This run uses the IHP SG13G2 PDK with a modified .lib file. The gates' delay, capacitance and power values were changed, so the results differ from those of the original IHP SG13G2. The other PDK files (.lef, .gds, wire RC) are unchanged.

**src/rtl/filter_frame_ctrl_if.sv**
```systemverilog
// Control/stream bundle between a pixel source and filter_frame_ctrl.
// Optional macro FRAME_CNT_EN adds the frame_count field.
interface filter_frame_ctrl_if;
    logic        start;
    logic [31:0] image_width;
    logic [31:0] image_height;
    logic        pix_valid;
    logic        pix_ready;
    logic        reflesh;
    logic        busy;
    logic        out_valid;
    logic [9:0]  out_col;
    logic [9:0]  out_row;
    logic        frame_done;
    logic        err_size;
    logic        err_underrun;
`ifdef FRAME_CNT_EN
    logic [15:0] frame_count;
`endif

    modport master (
        output start, image_width, image_height, pix_valid,
        input  pix_ready, reflesh, busy, out_valid, out_col, out_row,
               frame_done, err_size, err_underrun
`ifdef FRAME_CNT_EN
        , input frame_count
`endif
    );

    modport slave (
        input  start, image_width, image_height, pix_valid,
        output pix_ready, reflesh, busy, out_valid, out_col, out_row,
               frame_done, err_size, err_underrun
`ifdef FRAME_CNT_EN
        , output frame_count
`endif
    );
endinterface

```
**src/rtl/filter_frame_ctrl.sv**
```systemverilog
// Frame sequencer for the line-buffered OPE_SIZE x OPE_SIZE filter: gates one frame,
// pulses reflesh, tags full-window outputs. Optional macro FRAME_CNT_EN adds frame_count.
module filter_frame_ctrl #(
    parameter int OPE_SIZE    = 3,
    parameter int OPE_LATENCY = 2,
    parameter int MAX_WIDTH   = 1024
) (
    input  logic                 clk,
    input  logic                 rst,
    filter_frame_ctrl_if.slave   bus
);
    localparam int HALF = (OPE_SIZE - 1) / 2;
    localparam int FW   = (OPE_LATENCY > 1) ? $clog2(OPE_LATENCY) : 1;

    typedef enum logic [2:0] {
        S_IDLE,
        S_REFRESH,
        S_RUN,
        S_FLUSH,
        S_DONE
    } state_t;

    state_t      r_state;
    state_t      w_state_next;
    logic [31:0] r_width;
    logic [31:0] r_height;
    logic [9:0]  r_col;
    logic [9:0]  r_row;
    logic [FW-1:0] r_flush_cnt;

    logic r_pv [OPE_LATENCY];
    logic [9:0] r_pc [OPE_LATENCY];
    logic [9:0] r_pr [OPE_LATENCY];

    logic w_size_ok;
    logic w_accept;
    logic w_underrun;
    logic w_last_col;
    logic w_last_row;
    logic w_win;
    logic [9:0] w_tag_col;
    logic [9:0] w_tag_row;
    logic w_pix_ready;
    logic w_reflesh;
    logic w_err_size;
    logic w_err_underrun;
    logic w_frame_done;

    assign w_size_ok = (bus.image_width  >= 32'(OPE_SIZE)) && (bus.image_width  <= 32'(MAX_WIDTH)) &&
                       (bus.image_height >= 32'(OPE_SIZE)) && (bus.image_height <= 32'(MAX_WIDTH));
    assign w_accept   = (r_state == S_RUN) &&  bus.pix_valid;
    assign w_underrun = (r_state == S_RUN) && !bus.pix_valid;
    // Compare in 32 bits so an oversized latch can never alias onto the 10-bit counters.
    assign w_last_col = ({22'd0, r_col} == (r_width  - 32'd1));
    assign w_last_row = ({22'd0, r_row} == (r_height - 32'd1));
    assign w_win      = w_accept && (r_row >= 10'(OPE_SIZE - 1)) && (r_col >= 10'(OPE_SIZE - 1));
    assign w_tag_col  = r_col - 10'(HALF);
    assign w_tag_row  = r_row - 10'(HALF);

    always_ff @(posedge clk) begin
        if (rst) begin
            r_state <= S_IDLE;
        end else begin
            r_state <= w_state_next;
        end
    end

    always_comb begin
        w_state_next   = r_state;
        w_pix_ready    = 1'b0;
        w_reflesh      = 1'b0;
        w_err_size     = 1'b0;
        w_err_underrun = 1'b0;
        w_frame_done   = 1'b0;
        case (r_state)
            S_IDLE: begin
                if (bus.start) begin
                    if (w_size_ok) w_state_next = S_REFRESH;
                    else           w_err_size   = 1'b1;
                end
            end
            S_REFRESH: begin
                w_reflesh    = 1'b1;
                w_state_next = S_RUN;
            end
            S_RUN: begin
                w_pix_ready = 1'b1;
                if (bus.pix_valid) begin
                    if (w_last_col && w_last_row) w_state_next = S_FLUSH;
                end else begin
                    // The filter has no clock enable, so a gap corrupts its line buffers: abort.
                    w_err_underrun = 1'b1;
                    w_reflesh      = 1'b1;
                    w_state_next   = S_IDLE;
                end
            end
            S_FLUSH: begin
                if (r_flush_cnt == FW'(OPE_LATENCY - 1)) w_state_next = S_DONE;
            end
            S_DONE: begin
                w_frame_done = 1'b1;
                w_state_next = S_IDLE;
            end
            default: w_state_next = S_IDLE;
        endcase
    end

    always_ff @(posedge clk) begin
        if (rst) begin
            r_width     <= 32'd0;
            r_height    <= 32'd0;
            r_col       <= 10'd0;
            r_row       <= 10'd0;
            r_flush_cnt <= '0;
        end else begin
            if ((r_state == S_IDLE) && bus.start && w_size_ok) begin
                r_width  <= bus.image_width;
                r_height <= bus.image_height;
            end
            if (r_state == S_REFRESH) begin
                r_col <= 10'd0;
                r_row <= 10'd0;
            end else if (w_accept) begin
                if (w_last_col) begin
                    r_col <= 10'd0;
                    r_row <= r_row + 10'd1;
                end else begin
                    r_col <= r_col + 10'd1;
                end
            end
            if (r_state == S_FLUSH) r_flush_cnt <= r_flush_cnt + 1'b1;
            else                    r_flush_cnt <= '0;
        end
    end

    // Tag pipeline aligns the full-window flag with the operation stage's data_out.
    always_ff @(posedge clk) begin
        if (rst || w_underrun) begin
            for (int i = 0; i < OPE_LATENCY; i++) begin
                r_pv[i] <= 1'b0;
                r_pc[i] <= 10'd0;
                r_pr[i] <= 10'd0;
            end
        end else begin
            for (int i = OPE_LATENCY - 1; i > 0; i--) begin
                r_pv[i] <= r_pv[i-1];
                r_pc[i] <= r_pc[i-1];
                r_pr[i] <= r_pr[i-1];
            end
            r_pv[0] <= w_win;
            r_pc[0] <= w_tag_col;
            r_pr[0] <= w_tag_row;
        end
    end

    assign bus.pix_ready    = w_pix_ready;
    assign bus.reflesh      = w_reflesh;
    assign bus.busy         = (r_state != S_IDLE);
    assign bus.out_valid    = r_pv[OPE_LATENCY-1];
    assign bus.out_col      = r_pc[OPE_LATENCY-1];
    assign bus.out_row      = r_pr[OPE_LATENCY-1];
    assign bus.frame_done   = w_frame_done;
    assign bus.err_size     = w_err_size;
    assign bus.err_underrun = w_err_underrun;

`ifdef FRAME_CNT_EN
    logic [15:0] r_frame_count;

    always_ff @(posedge clk) begin
        if (rst)                    r_frame_count <= 16'd0;
        else if (r_state == S_DONE) r_frame_count <= r_frame_count + 16'd1;
    end

    assign bus.frame_count = r_frame_count;
`endif
endmodule

```
**src/flat_wrapper.sv**
```systemverilog
// flat-port wrapper written by rule: the top's interface ports become plain ports
module filter_frame_ctrl_flat 
#(
    parameter int OPE_SIZE    = 3,
    parameter int OPE_LATENCY = 2,
    parameter int MAX_WIDTH   = 1024
)
  (clk, rst, bus_start, bus_image_width, bus_image_height, bus_pix_valid, bus_pix_ready, bus_reflesh, bus_busy, bus_out_valid, bus_out_col, bus_out_row, bus_frame_done, bus_err_size, bus_err_underrun);
  filter_frame_ctrl_if bus_i ();
  input  logic clk;
  input  logic rst;
  input wire logic [$bits(bus_i.start)-1:0] bus_start;
  input wire logic [$bits(bus_i.image_width)-1:0] bus_image_width;
  input wire logic [$bits(bus_i.image_height)-1:0] bus_image_height;
  input wire logic [$bits(bus_i.pix_valid)-1:0] bus_pix_valid;
  output wire logic [$bits(bus_i.pix_ready)-1:0] bus_pix_ready;
  output wire logic [$bits(bus_i.reflesh)-1:0] bus_reflesh;
  output wire logic [$bits(bus_i.busy)-1:0] bus_busy;
  output wire logic [$bits(bus_i.out_valid)-1:0] bus_out_valid;
  output wire logic [$bits(bus_i.out_col)-1:0] bus_out_col;
  output wire logic [$bits(bus_i.out_row)-1:0] bus_out_row;
  output wire logic [$bits(bus_i.frame_done)-1:0] bus_frame_done;
  output wire logic [$bits(bus_i.err_size)-1:0] bus_err_size;
  output wire logic [$bits(bus_i.err_underrun)-1:0] bus_err_underrun;
  assign bus_i.start = bus_start;
  assign bus_i.image_width = bus_image_width;
  assign bus_i.image_height = bus_image_height;
  assign bus_i.pix_valid = bus_pix_valid;
  assign bus_pix_ready = bus_i.pix_ready;
  assign bus_reflesh = bus_i.reflesh;
  assign bus_busy = bus_i.busy;
  assign bus_out_valid = bus_i.out_valid;
  assign bus_out_col = bus_i.out_col;
  assign bus_out_row = bus_i.out_row;
  assign bus_frame_done = bus_i.frame_done;
  assign bus_err_size = bus_i.err_size;
  assign bus_err_underrun = bus_i.err_underrun;
  filter_frame_ctrl #(.OPE_SIZE(OPE_SIZE), .OPE_LATENCY(OPE_LATENCY), .MAX_WIDTH(MAX_WIDTH)) u_core (.clk(clk), .rst(rst), .bus(bus_i));
endmodule
```
**config.mk**
```make
export PLATFORM = ihp-sg13g2
export DESIGN_NAME = filter_frame_ctrl_flat
export DESIGN_NICKNAME = d
export VERILOG_FILES = /design/src/rtl/filter_frame_ctrl_if.sv /design/src/rtl/filter_frame_ctrl.sv /design/src/flat_wrapper.sv
export SDC_FILE = /design/constraint.sdc
export NUM_CORES = 1
export LEC_CHECK = 0
export BUFFER_PORTS_ARGS = -buffer_cell sg13g2_buf_2
export CORE_ASPECT_RATIO = 0.9
export CORE_MARGIN = 30
export CORE_UTILIZATION = 61
export CTS_CLUSTER_SIZE = 4
export DETAILED_ROUTE_END_ITERATION = 7
export LIB_FILES = /design/modified/sg13g2_stdcell_typ_1p20V_25C.lib
export PLACE_DENSITY = 0.87
export SYNTH_ARGS = -nofsm -noshare
export SYNTH_HDL_FRONTEND = slang
export SYNTH_SLANG_ARGS = --single-unit
```
**constraint.sdc**
```tcl
create_clock -name clk -period 7.8 [get_ports clk]
set_input_delay 0.39 -clock clk [delete_from_list [all_inputs] [get_ports clk]]
set_output_delay 0.39 -clock clk [all_outputs]
set_load 0.05 [all_outputs]
```
**ihp-sg13g2_excerpts/config.mk**
```make
# Some lines of ihp-sg13g2/config.mk
# A value set with ?= is a default, which the design's own settings replace.
export DONT_USE_CELLS += \
sg13g2_lgcp_1 \
sg13g2_sighold \
sg13g2_slgcp_1 \
sg13g2_dfrbp_2
export IO_PLACER_V ?= Metal2
export IO_PLACER_H ?= Metal3
export CORE_MARGIN ?= 17.5
export PLACE_DENSITY ?= 0.65
export MIN_ROUTING_LAYER    ?= Metal2
export MAX_ROUTING_LAYER    ?= Metal5
```
**ihp-sg13g2_excerpts/tech.lef**
```lef
# Some lines of ihp-sg13g2/lef/sg13g2_tech.lef
LAYER Metal1
  TYPE ROUTING ;
  DIRECTION HORIZONTAL ;
  PITCH 0.42 ;
  WIDTH 0.16 ;
END Metal1
LAYER Metal2
  TYPE ROUTING ;
  DIRECTION VERTICAL ;
  PITCH 0.48 ;
  WIDTH 0.20 ;
END Metal2
LAYER Metal3
  TYPE ROUTING ;
  DIRECTION HORIZONTAL ;
  PITCH 0.42 ;
  WIDTH 0.20 ;
END Metal3
LAYER Metal4
  TYPE ROUTING ;
  DIRECTION VERTICAL ;
  PITCH 0.48 ;
  WIDTH 0.20 ;
END Metal4
LAYER Metal5
  TYPE ROUTING ;
  DIRECTION HORIZONTAL ;
  PITCH 0.42 ;
  WIDTH 0.20 ;
END Metal5
# Some lines of ihp-sg13g2/lef/sg13g2_stdcell.lef
SITE CoreSite
  CLASS CORE ;
  SIZE 0.48 BY 3.78 ;
END CoreSite
```
**ihp-sg13g2_excerpts/setRC.tcl**
```tcl
# Some lines of ihp-sg13g2/setRC.tcl
# Resistance in kohm and capacitance in pF, per um of wire. Final timing uses extracted values instead.
set_layer_rc -layer Metal2 -resistance 2.53519E-03 -capacitance 1.69121E-04
set_layer_rc -layer Metal3 -resistance 1.54329E-03 -capacitance 1.82832E-04
set_layer_rc -layer Metal4 -resistance 6.31424E-04 -capacitance 1.66454E-04
set_layer_rc -layer Metal5 -resistance 6.84051E-04 -capacitance 8.57431E-05
set_wire_rc -signal -resistance 2.07259E-03 -capacitance 1.73072E-04
set_wire_rc -clock -resistance 2.48603E-03 -capacitance 1.44812E-04
```
**ihp-sg13g2_excerpts/modified/cells.lib**
```liberty
/* Modified .lib (not the original IHP SG13G2 values) */
/* An excerpt, not the whole library; the values are the modified ones that the flow read. It holds,
   for a selection of cell families, the type with the most instances after synthesis of run 1. Some
   cells of the worst setup path after synthesis of run 1 are included. Delay tables are given for
   some arcs of that path, cut to the rows and columns near its slews and loads. Of an arc's
   conditions, only those that set its delay on the path are kept. The other tables are samples, cut
   to their first index points. Other cells, attributes and tables are omitted. */
/* /design/modified/sg13g2_stdcell_typ_1p20V_25C.lib (modified) */
library (sg13g2_stdcell_typ_1p20V_25C) {
  delay_model : table_lookup;
  capacitive_load_unit (1,pf);
  leakage_power_unit : "1pW";
  time_unit : "1ns";
  voltage_unit : "1V";
  nom_voltage : 1.2;
  power_lut_template (POWER_7x7ds1) {
    variable_1 : input_transition_time;
    variable_2 : total_output_net_capacitance;
  }
  lu_table_template (TIMING_DELAY_7x7ds1) {
    variable_1 : input_net_transition;
    variable_2 : total_output_net_capacitance;
  }
  power_lut_template (passive_POWER_7x1ds1) {
    variable_1 : input_transition_time;
  }
  cell (sg13g2_a21o_1) {
    area : 12.7008;
    pin (X) {
      direction : "output";
      function : "((A1*A2)+B1)";
      timing () {
        related_pin : "B1";
        timing_sense : positive_unate;
        timing_type : combinational;
        when : "(A1 * !A2)";
        cell_fall (TIMING_DELAY_7x7ds1) {
          index_1 ("0.174, 0.3294");
          index_2 ("0.001, 0.0234");
          values ( \
            "0.279162, 0.406184", \
            "0.345305, 0.476793" \
          );
        }
      }
    }
    pin (A1) {
      direction : "input";
      capacitance : 0.0025817;
    }
    pin (A2) {
      direction : "input";
      capacitance : 0.00266697;
    }
    pin (B1) {
      direction : "input";
      capacitance : 0.00250005;
    }
  }
  cell (sg13g2_a21oi_1) {
    area : 9.072;
    cell_leakage_power : 95.0159;
    pin (Y) {
      direction : "output";
      function : "!((A1*A2)+B1)";
      internal_power () {
        related_pin : "B1";
        rise_power (POWER_7x7ds1) {
          index_1 ("0.0186, 0.0966");
          index_2 ("0.001, 0.0234");
          values ( \
            "0.00218273, 0.00261823", \
            "0.00212488, 0.00237601" \
          );
        }
      }
    }
    pin (A1) {
      direction : "input";
      capacitance : 0.00286322;
    }
    pin (A2) {
      direction : "input";
      capacitance : 0.00289702;
    }
    pin (B1) {
      direction : "input";
      capacitance : 0.00273438;
    }
  }
  cell (sg13g2_and2_1) {
    area : 9.072;
    cell_leakage_power : 167.884;
    pin (X) {
      direction : "output";
      function : "(A*B)";
      timing () {
        related_pin : "A";
        timing_sense : positive_unate;
        timing_type : combinational;
        cell_rise (TIMING_DELAY_7x7ds1) {
          index_1 ("0.0186, 0.0966, 0.174");
          index_2 ("0.001, 0.0234");
          values ( \
            "0.123313, 0.251253", \
            "0.183186, 0.312936", \
            "0.222476, 0.353763" \
          );
        }
      }
      internal_power () {
        related_pin : "B";
        rise_power (POWER_7x7ds1) {
          index_1 ("0.0186, 0.0966");
          index_2 ("0.001, 0.0234, 0.039");
          values ( \
            "0.00770789, 0.00810488, 0.0081072", \
            "0.00746471, 0.00782009, 0.00791511" \
          );
        }
      }
    }
    pin (A) {
      direction : "input";
      capacitance : 0.0022883;
    }
    pin (B) {
      direction : "input";
      capacitance : 0.00228251;
    }
  }
  cell (sg13g2_buf_1) {
    area : 7.2576;
    cell_leakage_power : 71.7061;
    pin (X) {
      direction : "output";
      function : "A";
    }
    pin (A) {
      direction : "input";
      capacitance : 0.00162964;
    }
  }
  cell (sg13g2_buf_4) {
    area : 14.5152;
    pin (X) {
      direction : "output";
      function : "A";
      timing () {
        related_pin : "A";
        timing_sense : positive_unate;
        timing_type : combinational;
        cell_fall (TIMING_DELAY_7x7ds1) {
          index_1 ("0.0186, 0.0966, 0.174, 0.3294");
          index_2 ("0.001, 0.0936");
          values ( \
            "0.108654, 0.220364", \
            "0.17373, 0.287196", \
            "0.216673, 0.333769", \
            "0.277781, 0.403304" \
          );
        }
      }
    }
    pin (A) {
      direction : "input";
      capacitance : 0.00266555;
    }
  }
  cell (sg13g2_dfrbpq_1) {
    area : 48.9888;
    cell_leakage_power : 331.835;
    pin (Q) {
      direction : "output";
      function : "IQ";
      timing () {
        related_pin : "CLK";
        timing_sense : non_unate;
        timing_type : rising_edge;
        cell_fall (TIMING_DELAY_7x7ds1) {
          index_1 ("0.0186, 0.0966");
          index_2 ("0.001, 0.0234");
          values ( \
            "0.302399, 0.409871", \
            "0.376112, 0.483832" \
          );
        }
      }
    }
    pin (CLK) {
      direction : "input";
      capacitance : 0.00185569;
      internal_power () {
        rise_power (passive_POWER_7x1ds1) {
          index_1 ("0.0186, 0.0966, 0.174");
          values ( \
            "0.010384, 0.0100209, 0.0100457" \
          );
        }
      }
    }
    pin (D) {
      direction : "input";
      capacitance : 0.000951145;
    }
    pin (RESET_B) {
      direction : "input";
      capacitance : 0.00340806;
    }
    ff (IQ,IQN) {
      clear : "RESET_B'";
      clocked_on : "CLK";
      next_state : "D";
    }
  }
  cell (sg13g2_inv_1) {
    area : 5.4432;
    cell_leakage_power : 77.4939;
    pin (Y) {
      direction : "output";
      function : "!(A)";
      timing () {
        related_pin : "A";
        timing_sense : negative_unate;
        timing_type : combinational;
        cell_rise (TIMING_DELAY_7x7ds1) {
          index_1 ("0.0186, 0.0966");
          index_2 ("0.001, 0.0234, 0.039");
          values ( \
            "0.0398955, 0.1647, 0.248586", \
            "0.0772768, 0.247115, 0.334343" \
          );
        }
      }
    }
    pin (A) {
      direction : "input";
      capacitance : 0.00206456;
    }
  }
  cell (sg13g2_mux2_1) {
    area : 18.144;
    cell_leakage_power : 312.851;
    pin (X) {
      direction : "output";
      function : "(!S*A0)+(S*A1)";
      timing () {
        related_pin : "A0";
        timing_sense : positive_unate;
        timing_type : combinational;
        cell_rise (TIMING_DELAY_7x7ds1) {
          index_1 ("0.0186, 0.0966");
          index_2 ("0.001, 0.0234");
          values ( \
            "0.1112, 0.2106", \
            "0.161187, 0.261055" \
          );
        }
      }
    }
    pin (A0) {
      direction : "input";
      capacitance : 0.00189077;
    }
    pin (A1) {
      direction : "input";
      capacitance : 0.00196153;
    }
    pin (S) {
      direction : "input";
      capacitance : 0.00343421;
    }
  }
  cell (sg13g2_nand2_1) {
    area : 7.2576;
    cell_leakage_power : 92.62;
    pin (Y) {
      direction : "output";
      function : "!(A*B)";
    }
    pin (A) {
      direction : "input";
      capacitance : 0.00199129;
    }
    pin (B) {
      direction : "input";
      capacitance : 0.0020549;
    }
  }
  cell (sg13g2_nand4_1) {
    area : 10.8864;
    pin (Y) {
      direction : "output";
      function : "!(A*B*C*D)";
      timing () {
        related_pin : "C";
        timing_sense : negative_unate;
        timing_type : combinational;
        cell_fall (TIMING_DELAY_7x7ds1) {
          index_1 ("0.174, 0.3294");
          index_2 ("0.001, 0.0234");
          values ( \
            "0.200104, 0.510467", \
            "0.243256, 0.586785" \
          );
        }
      }
    }
    pin (A) {
      direction : "input";
      capacitance : 0.00198101;
    }
    pin (B) {
      direction : "input";
      capacitance : 0.00207713;
    }
    pin (C) {
      direction : "input";
      capacitance : 0.00209006;
    }
    pin (D) {
      direction : "input";
      capacitance : 0.00206954;
    }
  }
  cell (sg13g2_nor2_1) {
    area : 7.2576;
    cell_leakage_power : 58.0465;
    pin (Y) {
      direction : "output";
      function : "!(A+B)";
    }
    pin (A) {
      direction : "input";
      capacitance : 0.00215888;
    }
    pin (B) {
      direction : "input";
      capacitance : 0.00207253;
    }
  }
  cell (sg13g2_nor4_2) {
    area : 21.7728;
    pin (Y) {
      direction : "output";
      function : "!(A+B+C+D)";
      timing () {
        related_pin : "A";
        timing_sense : negative_unate;
        timing_type : combinational;
        cell_rise (TIMING_DELAY_7x7ds1) {
          index_1 ("0.0186, 0.0966");
          index_2 ("0.001, 0.0468");
          values ( \
            "0.155686, 0.54056", \
            "0.191324, 0.576968" \
          );
        }
      }
    }
    pin (A) {
      direction : "input";
      capacitance : 0.0040888;
    }
    pin (B) {
      direction : "input";
      capacitance : 0.00405918;
    }
    pin (C) {
      direction : "input";
      capacitance : 0.00402716;
    }
    pin (D) {
      direction : "input";
      capacitance : 0.00392912;
    }
  }
  cell (sg13g2_o21ai_1) {
    area : 9.072;
    cell_leakage_power : 154.501;
    pin (Y) {
      direction : "output";
      function : "!((A1+A2)*B1)";
      timing () {
        related_pin : "A1";
        timing_sense : negative_unate;
        timing_type : combinational;
        cell_rise (TIMING_DELAY_7x7ds1) {
          index_1 ("0.0186, 0.0966");
          index_2 ("0.001, 0.0234");
          values ( \
            "0.0882308, 0.295188", \
            "0.12586, 0.337962" \
          );
        }
      }
    }
    pin (A1) {
      direction : "input";
      capacitance : 0.00262981;
    }
    pin (A2) {
      direction : "input";
      capacitance : 0.00260567;
    }
    pin (B1) {
      direction : "input";
      capacitance : 0.00250351;
    }
  }
  cell (sg13g2_or3_1) {
    area : 12.7008;
    cell_leakage_power : 86.5653;
    pin (X) {
      direction : "output";
      function : "(A+B+C)";
      timing () {
        related_pin : "A";
        timing_sense : positive_unate;
        timing_type : combinational;
        cell_rise (TIMING_DELAY_7x7ds1) {
          index_1 ("0.0186, 0.0966");
          index_2 ("0.001, 0.0234, 0.039");
          values ( \
            "0.0703665, 0.144095, 0.191739", \
            "0.114932, 0.18909, 0.23669" \
          );
        }
      }
    }
    pin (A) {
      direction : "input";
      capacitance : 0.00171219;
    }
    pin (B) {
      direction : "input";
      capacitance : 0.00166824;
    }
    pin (C) {
      direction : "input";
      capacitance : 0.00158603;
    }
  }
  cell (sg13g2_tiehi) {
    area : 7.2576;
    cell_leakage_power : 33.0977;
    pin (L_HI) {
      direction : "output";
      function : "1";
    }
  }
  cell (sg13g2_xnor2_1) {
    area : 14.5152;
    cell_leakage_power : 241.511;
    pin (Y) {
      direction : "output";
      function : "!(A^B)";
      timing () {
        related_pin : "A";
        timing_sense : non_unate;
        timing_type : combinational;
        cell_rise (TIMING_DELAY_7x7ds1) {
          index_1 ("0.0186, 0.0966");
          index_2 ("0.001, 0.0234, 0.039");
          values ( \
            "0.0935613, 0.320634, 0.475317", \
            "0.140933, 0.375963, 0.531272" \
          );
        }
      }
    }
    pin (A) {
      direction : "input";
      capacitance : 0.0037666;
    }
    pin (B) {
      direction : "input";
      capacitance : 0.00340917;
    }
  }
}
```
Results with the modified .lib:
# The excerpt's cells in the synthesized netlist of run 1
# synth_cells_by_type
cell	count	total_area_um2
dfrbpq_1	130	6368.5
and2_1	71	644.1
buf_1	56	406.4
a21oi_1	46	417.3
nor2_1	46	333.8
nand2_1	40	290.3
o21ai_1	28	254.0
inv_1	19	103.4
xnor2_1	17	246.8
nand4_1	13	141.5
or3_1	9	114.3
mux2_1	5	90.7
a21o_1	4	50.8
nor4_2	1	21.8
buf_4	1	14.5
tiehi	1	7.3
other types (18)	159	1752.6
all cells	646	11258.3

# Cell delays on the worst setup path before layout of run 1
# Ideal clock, no wire load.
# synth_launch
path_type	reg2reg
launch_clock_arrival_ns	0.0000
# synth_path_arcs
cell	pins	edges	input_transition_ns	load_cap_pF	arc_delay_ns	out_arrival_ns
dfrbpq_1	CLK -> Q	rise -> fall	0.0000	0.0061	0.3091	0.3091
buf_8	A -> X	fall -> fall	0.0569	0.0157	0.1505	0.4596
nor4_2	A -> Y	fall -> rise	0.0398	0.0110	0.2497	0.7093
nand4_1	C -> Y	rise -> fall	0.2213	0.0049	0.2686	0.9779
a21o_1	B1 -> X	fall -> fall	0.1760	0.0028	0.2902	1.2682
a221oi_1	A2 -> Y	fall -> rise	0.0582	0.0042	0.3098	1.5780
nand4_1	B -> Y	rise -> fall	0.2443	0.0026	0.2316	1.8096
buf_4	A -> X	fall -> fall	0.1617	0.0268	0.2424	2.0520
buf_16	A -> X	fall -> fall	0.0700	0.0276	0.1607	2.2126
o21ai_1	A1 -> Y	fall -> rise	0.0398	0.0055	0.1400	2.3527
a21oi_2	A1 -> Y	rise -> fall	0.1501	0.0010	0.1439	2.4966
# synth_path_end
arrival_time_ns	2.4966
required_time_ns	7.5055
slack_ns	5.0090

Results with the modified .lib:
==> impl_metrics.toml, run 1 <==
[synth]
ys_seq_area_frac = 0.566
synth_seq_cells = 130
yosys-top-cells-area = "dfrbpq_1, and2_1, a21oi_1"
syn_area_per_cell_um2 = 17.4
yosys.area.top_type = "dfrbpq_1"
synth.distinct_cells = 34
yosys.area.top_type_share = 0.566
synth_area_mm2 = 0.0113
synthCells = 646
yosys.cell_count.top_type = "dfrbpq_1"
ys.flop_type = "dfrbpq_1"
ys.warnings.count = 1
synth_common_cells = "dfrbpq_1, and2_1, buf_1"

[sta]
layout_min_cycle_time_ns = 3.56
slew_headroom = 0.755
holdWs_ns = 0.128
fin_crit_sh = 0.456
worst_slack_ns = 4.24
max_freq_ghz = 0.281
tns_ns = 0
fanout_violations = 1
drv_slew = 0
setup_violations = 0
skew_ns = 0.0123
grt_setup_unrepaired = "false"
finalHoldViolations = 0
worst_pin_slew_ns = 0.614

[final_layout]
fillerInstances = 694
instances_no_fill = 880
n_antenna_cell = 0
fin_nets = 948
area_growth_pct = 25.9
drive_gt1_frac = 0.168
utilization = 0.774
final_area_mm2 = 0.0142

[placement]
dp_hpwl_mm = 15.4
io_buffers = 94
placed_area_mm2 = 0.0127
place_inst = 829
pre_cts_slack_ns = 4.23
place.gp.congestion = 0.624

[route]
drt_iter0_markers = 314
antenna_left = 0
wl_metal4_um = 963
routedWlPerCell_um = 24.2
via_count = 5044
wl_metal2_mm = 10.7
drt_drc_violations_left = 0
wl_metal3_mm = 9.66
drt-total-wl_mm = 21.3
first_pass_iters = 4
viasPerCell = 5.73

[status]
status = "complete, but fails checks"
violations = "fanout limit"

[cts]
clockBufferDepth = 3
clock_sinks = 130
cts-root-buf = "buf_8"
path_clk_slew_ns = 0.05
clkLatencyLatePin_ns = 0.62
hold_buffers = 0
cts_max_level = 5
cts_resized = 0
postCtsSetupRepairBufs = 0
cts_tree = "done"
numCtsBuffers = 49

[worst_setup_path]
crit_type = "flip-flop to flip-flop"
crit_required_ns = 8.08
endpoint_kind = "flip-flop"
path_cells = "nor4_2 -> nand4_1 -> a21o_1 -> a221oi_1 -> nand4_1 -> buf_1 -> o21ai_1 -> a21oi_1"
slowest_delay_ns = 0.66
path_max_fanout = 8
arrival_ns = 3.84
slowest_stage = "nand4_1"
startpoint_type = "flip-flop"
r2r_cells = 8
crit_top_cell = "nand4_1"

[die]
die_w_um = 203
initial_core_util = 0.614
die_h_um = 189
die_area_mm2 = 0.0384
io_pins = 95
rows = 34
taps = 0
coreArea_mm2 = 0.0183

[grt]
grt_max_degree = 17
antenna_found_initial = 0
grt_usage = 0.0742
grt_pass1_vias = 5078
grt_pass1_wl_mm = 33.3
gr-total-overflow = 0

[min_path]
hold_depth = 3
hold_path.class = "input port to flip-flop"

[job]
cap_violations = 0

[pwr]
power_mw = 1.79
powerDensity_mw_per_mm2 = 126
vdd_drop_max_mv = 2.31
leakage_nw = 246
-- power by group --
| group | total (mW) | switching, mW | internal, mW |
|---|---|---|---|
| clock | 0.883 | 0.191 | 0.692 |
| combinational | 0.0498 | 0.0308 | 0.0190 |
| sequential | 0.858 | 0.00149 | 0.856 |
| total | 1.79 | 0.223 | 1.57 |
-- state kept, by name, summed over array words and instances, names as in the netlist --
name / cells
u_core.r_width: 32
u_core.r_state: 3
u_core.r_height: 32
u_core.r_pc: 20
u_core.r_pv: 2
u_core.r_row: 10
u_core.r_pr: 20
u_core.r_col: 10
u_core.r_flush_cnt: 1
-- layer usage --
| metal | GRT usage | part of all wire |
|---|---|---|
| Metal4 | 0.00363 | 0.045 |
| Metal3 | 0.120 | 0.45 |
| Metal5 | 0 | 0.00014 |
| Metal2 | 0.180 | 0.50 |
-- cell usage in the layout, fill, tap and decap left out, types with 9 or more instances in the layout --
| cell | netlist | routed |
|---|---|---|
| nand2b_1 | 30 | 30 |
| inv_1 | 19 | 19 |
| o21ai_1 | 28 | 28 |
| nand4_1 | 13 | 13 |
| dfrbpq_1 | 130 | 130 |
| buf_16 | 1 | 16 |
| buf_1 | 56 | 32 |
| buf_2 | 12 | 96 |
| nor3_1 | 17 | 17 |
| nand3_1 | 15 | 15 |
| nor2_1 | 46 | 46 |
| and2_1 | 71 | 71 |
| nand2_1 | 40 | 40 |
| or3_1 | 9 | 9 |
| a21oi_1 | 46 | 46 |
| tiehi | 1 | 130 |
| xnor2_1 | 17 | 17 |
| nor4_1 | 32 | 32 |
| buf_8 | 2 | 33 |
| xor2_1 | 15 | 15 |
-- critical path, delay by kind of cell, from the launching register on --
kind                   cells  cell delay (ns)
AOI/OAI and AO/OA          4             1.05
buffers and inverters      1             0.44
DFF                        1             0.44
and+or+nand+nor            3             1.30
-- cell families after synthesis --
logic type / after synthesis / synth area share
muxes: 5 / 0.00806
buffers and inverters: 91 / 0.0645
other: 1 / 0.000645
DFF: 130 / 0.566
and+or+nand+nor: 304 / 0.250
AOI/OAI and AO/OA: 83 / 0.0699
xor gates and xnor gates: 32 / 0.0413
-- path summary, 6_finish.rpt --
kind / startpoint / end / slack (ns)
max: u_core.r_width[0] / u_core.r_row[9] / 4.24
min: bus_image_height[9] / u_core.r_height[9] / 0.13
max reg2reg: u_core.r_width[0] / u_core.r_row[9] / 4.24
min reg2reg: u_core.r_pr[0][9] / u_core.r_pr[0][19] / 0.51
-- layout make-up --
type / count / area (µm²) / share of cell area
multi-input combinational: 424 / 4160 / 0.293
clock buffer: 51 / 1520 / 0.107
timing repair buffer: 126 / 1090 / 0.0765
sequential: 130 / 6370 / 0.449
inverter: 19 / 103 / 0.00729
tie: 130 / 943 / 0.0665
(Power assumes the default switching activity.)
==> run 2, diff against run 1 <==
ABC_AREA = 1   (was unset)
CORE_UTILIZATION = 52   (was 61)
PLACE_DENSITY = 0.78   (was 0.87)
clock period = 2.9 ns   (was 7.8 ns; I/O delays follow)
Results with the modified .lib:
==> impl_metrics.toml, run 2 <==
[pwr]
switching_share = 0.149
p_seq_frac = 0.464
power_mw = 5.19
vdd_drop_max_mv = 6.81
leakage_nw = 322
clock_power_share = 0.456
internal_power_mw = 4.42
powerDensity_mw_per_mm2 = 333
power.switching_uw = 773
power_frac_comb = 0.080

[synth]
syn_area_per_cell_um2 = 15.3
synthCells = 768
synth_seq_cells = 130
ys.warnings.count = 1
ys_seq_area_frac = 0.541
synth_common_cells = "nor2_1, dfrbpq_1, nor3_1"
yosys.cell_count.top_type = "nor2_1"
synth.distinct_cells = 31
ys.flop_type = "dfrbpq_1"
yosys-top-cells-area = "dfrbpq_1, nor2_1, nor3_1"
yosys.area.top_type = "dfrbpq_1"
yosys.area.top_type_share = 0.541
synth_area_mm2 = 0.0118

[route]
first_pass_iters = 4
routedWlPerCell_um = 20.2
drt_drc_violations_left = 0
via_count = 5305
drt_iter0_markers = 317
viasPerCell = 4.95
antenna_left = 0
drt-total-wl_mm = 21.7

[die]
taps = 0
rows = 37
io_pins = 95
coreArea_mm2 = 0.0221
initial_core_util = 0.533
die_h_um = 203
die_area_mm2 = 0.0443
die_w_um = 219

[final_layout]
final_area_mm2 = 0.0156
n_antenna_cell = 0
drive_gt1_frac = 0.210
largest_registers = "u_core.r_height (32), u_core.r_width (32)"
layout_commonest_cell = "nor2_1"
area_growth_pct = 32.5
fin_nets = 1140
utilization = 0.706
mostFrequentLayoutCells = "nor2_1, tiehi, dfrbpq_1"

[sta]
fin_crit_sh = 0.986
worst_slack_ns = 0.0409
grt_setup_unrepaired = "true"
skew_ns = 0.00838
setup_violations = 0
finalHoldViolations = 0
worst_pin_slew_ns = 0.429
slew_headroom = 0.829
fanout_violations = 1
max_freq_ghz = 0.350
drv_slew = 0
layout_min_cycle_time_ns = 2.86

[cts]
path_clk_slew_ns = 0.04
cts_max_level = 5
cts_tree = "done"
clockBufferDepth = 3
clock_sinks = 130
cts-root-buf = "buf_8"
clkLatencyLatePin_ns = 0.62
numCtsBuffers = 49

[min_path]
hold_path.class = "input port to flip-flop"
hold_depth = 4
hp-start = "bus_start"
hold_end = "u_core.r_state[1]"

[grt]
grt_pass1_wl_mm = 33.1
grt_pass1_vias = 5479
grt_max_degree = 17
gr-total-overflow = 0
grt_usage = 0.0637
antenna_found_initial = 0

[worst_setup_path]
crit_type = "flip-flop to flip-flop"
arrival_ns = 3.23
slowest_stage = "dfrbpq_2"
r2r_start = "u_core.r_width[3]"
critical-path-top-delay-family = "simple AND/OR/NAND/NOR gates"
path_cells = "inv_1 -> nand3_1 -> nor3_2 -> nand2_2 -> nor3_2 -> nor2_1 -> nor2_2 -> nor2_2 -> nor2_2 -> nand3_1 -> nor2_2 -> inv_4 -> buf_2 -> nor2_2 -> nor2_2 -> nor2_2"
crit_buf_inv = 3
endpoint_kind = "flip-flop"
path_max_fanout = 8
startpoint_type = "flip-flop"
slowest_delay_ns = 0.38
crit_top_cell = "nor2_2"
r2r_cells = 16
crit_required_ns = 3.27
r2r_end = "u_core.r_row[3]"
rrSetupSlack_ns = 0.04

[job]
cap_violations = 0

[placement]
place.gp.congestion = 0.613
placed_area_mm2 = 0.0133
pre_cts_slack_ns = -0.0102
io_buffers = 94
dp_hpwl_mm = 15.7

[status]
violations = "fanout limit"
status = "complete, but fails checks"
[run 2: cell types whose count changed in the layout (fill, tap and decap cells not counted), moves of 23 or more]
cell	change
nor2_1	+100
nor3_1	+72
and2_1	-69
inv_1	+66
nor2_2	+37
nor2b_1	+33
a21oi_1	-30
nand2b_1	-27
buf_1	+24
dlygate4sd3_1	+23
[run 2: layout make-up]
type	instances	area [µm²]
clock buffers	51	1520
inverters	91	510
repair buffers	183	1770
multi-input cells	487	4460
fillers	1035	6500
tie cells	130	943
flip-flops and latches	130	6380
[run 2: cell families (layout without fill, tap and decap cells)]
| logic type | after synthesis | after routing | share of synthesized area |
|---|---|---|---|
| AO/OA/AOI/OAI | 27 | 27 | 0.0211 |
| XOR/XNOR | 26 | 26 | 0.0321 |
| buffers and inverters | 150 | 325 | 0.0877 |
| flip-flops | 130 | 130 | 0.541 |
| other | 1 | 130 | 0.000617 |
| AND/OR/NAND/NOR | 434 | 434 | 0.317 |
[run 2: worst max path at each step]
stage	start	endpoint	slack (ns)	cells after the start
2_1_floorplan	u_core.r_state[1]	u_core.r_pc[0][1]	0.14	8
3_3_place_gp	u_core.r_width[0]	u_core.r_row[3]	0.12	16
3_5_place_dp	u_core.r_width[0]	u_core.r_row[3]	-0.01	16
4_1_cts	u_core.r_width[0]	u_core.r_row[3]	0.02	16
5_1_grt	u_core.r_width[3]	u_core.r_row[4]	-0.26	16
6_report	u_core.r_width[3]	u_core.r_row[3]	0.04	16
[run 2: per-stage QoR]
stage	TNS (ns)	std cells	hold WS [ns]
after floorplan	0	897	0.339
after global placement	0	974	0.461
after detailed placement	-0.0102	974	0.460
after CTS	0	1051	0.0480
after global routing	-3.54	1072	0.122
final	0	1072	0.0820
[run 2: power groups by stage]
stage	Clock [mW]	Combinational, mW	Sequential (mW)
after floorplan	0	0.265	2.43
after global placement	0	0.376	2.43
after detailed placement	0	0.379	2.43
after CTS	2.39	0.401	2.41
after global routing	2.49	0.456	2.41
final	2.37	0.415	2.41
[run 2: layer usage]
metal / routed length, µm / GRT usage / vias up
Metal5: 0 / 0 / -
Metal4: 493 / 0 / 0
Metal3: 10400 / 0.117 / 83
Metal2: 10800 / 0.139 / 2230
Metal1: - / - / 2992
[run 2: repair_timing]
| item | 4_1_cts | 5_1_grt |
|---|---|---|
| gates resized for setup | 1 | 33 |
| hold buffers | 23 | 0 |
| endpoints found under the setup margin | 8 | 56 |
| setup buffers | 3 | 22 |
| hold endpoints to repair | 25 | 0 |
| pin swaps | 2 | 12 |
[run 2: worst min-delay path: cells and delay by family]
family	cells	cell delay, ns
buffers and inverters	1	0.10
and+or+nand+nor	3	0.37
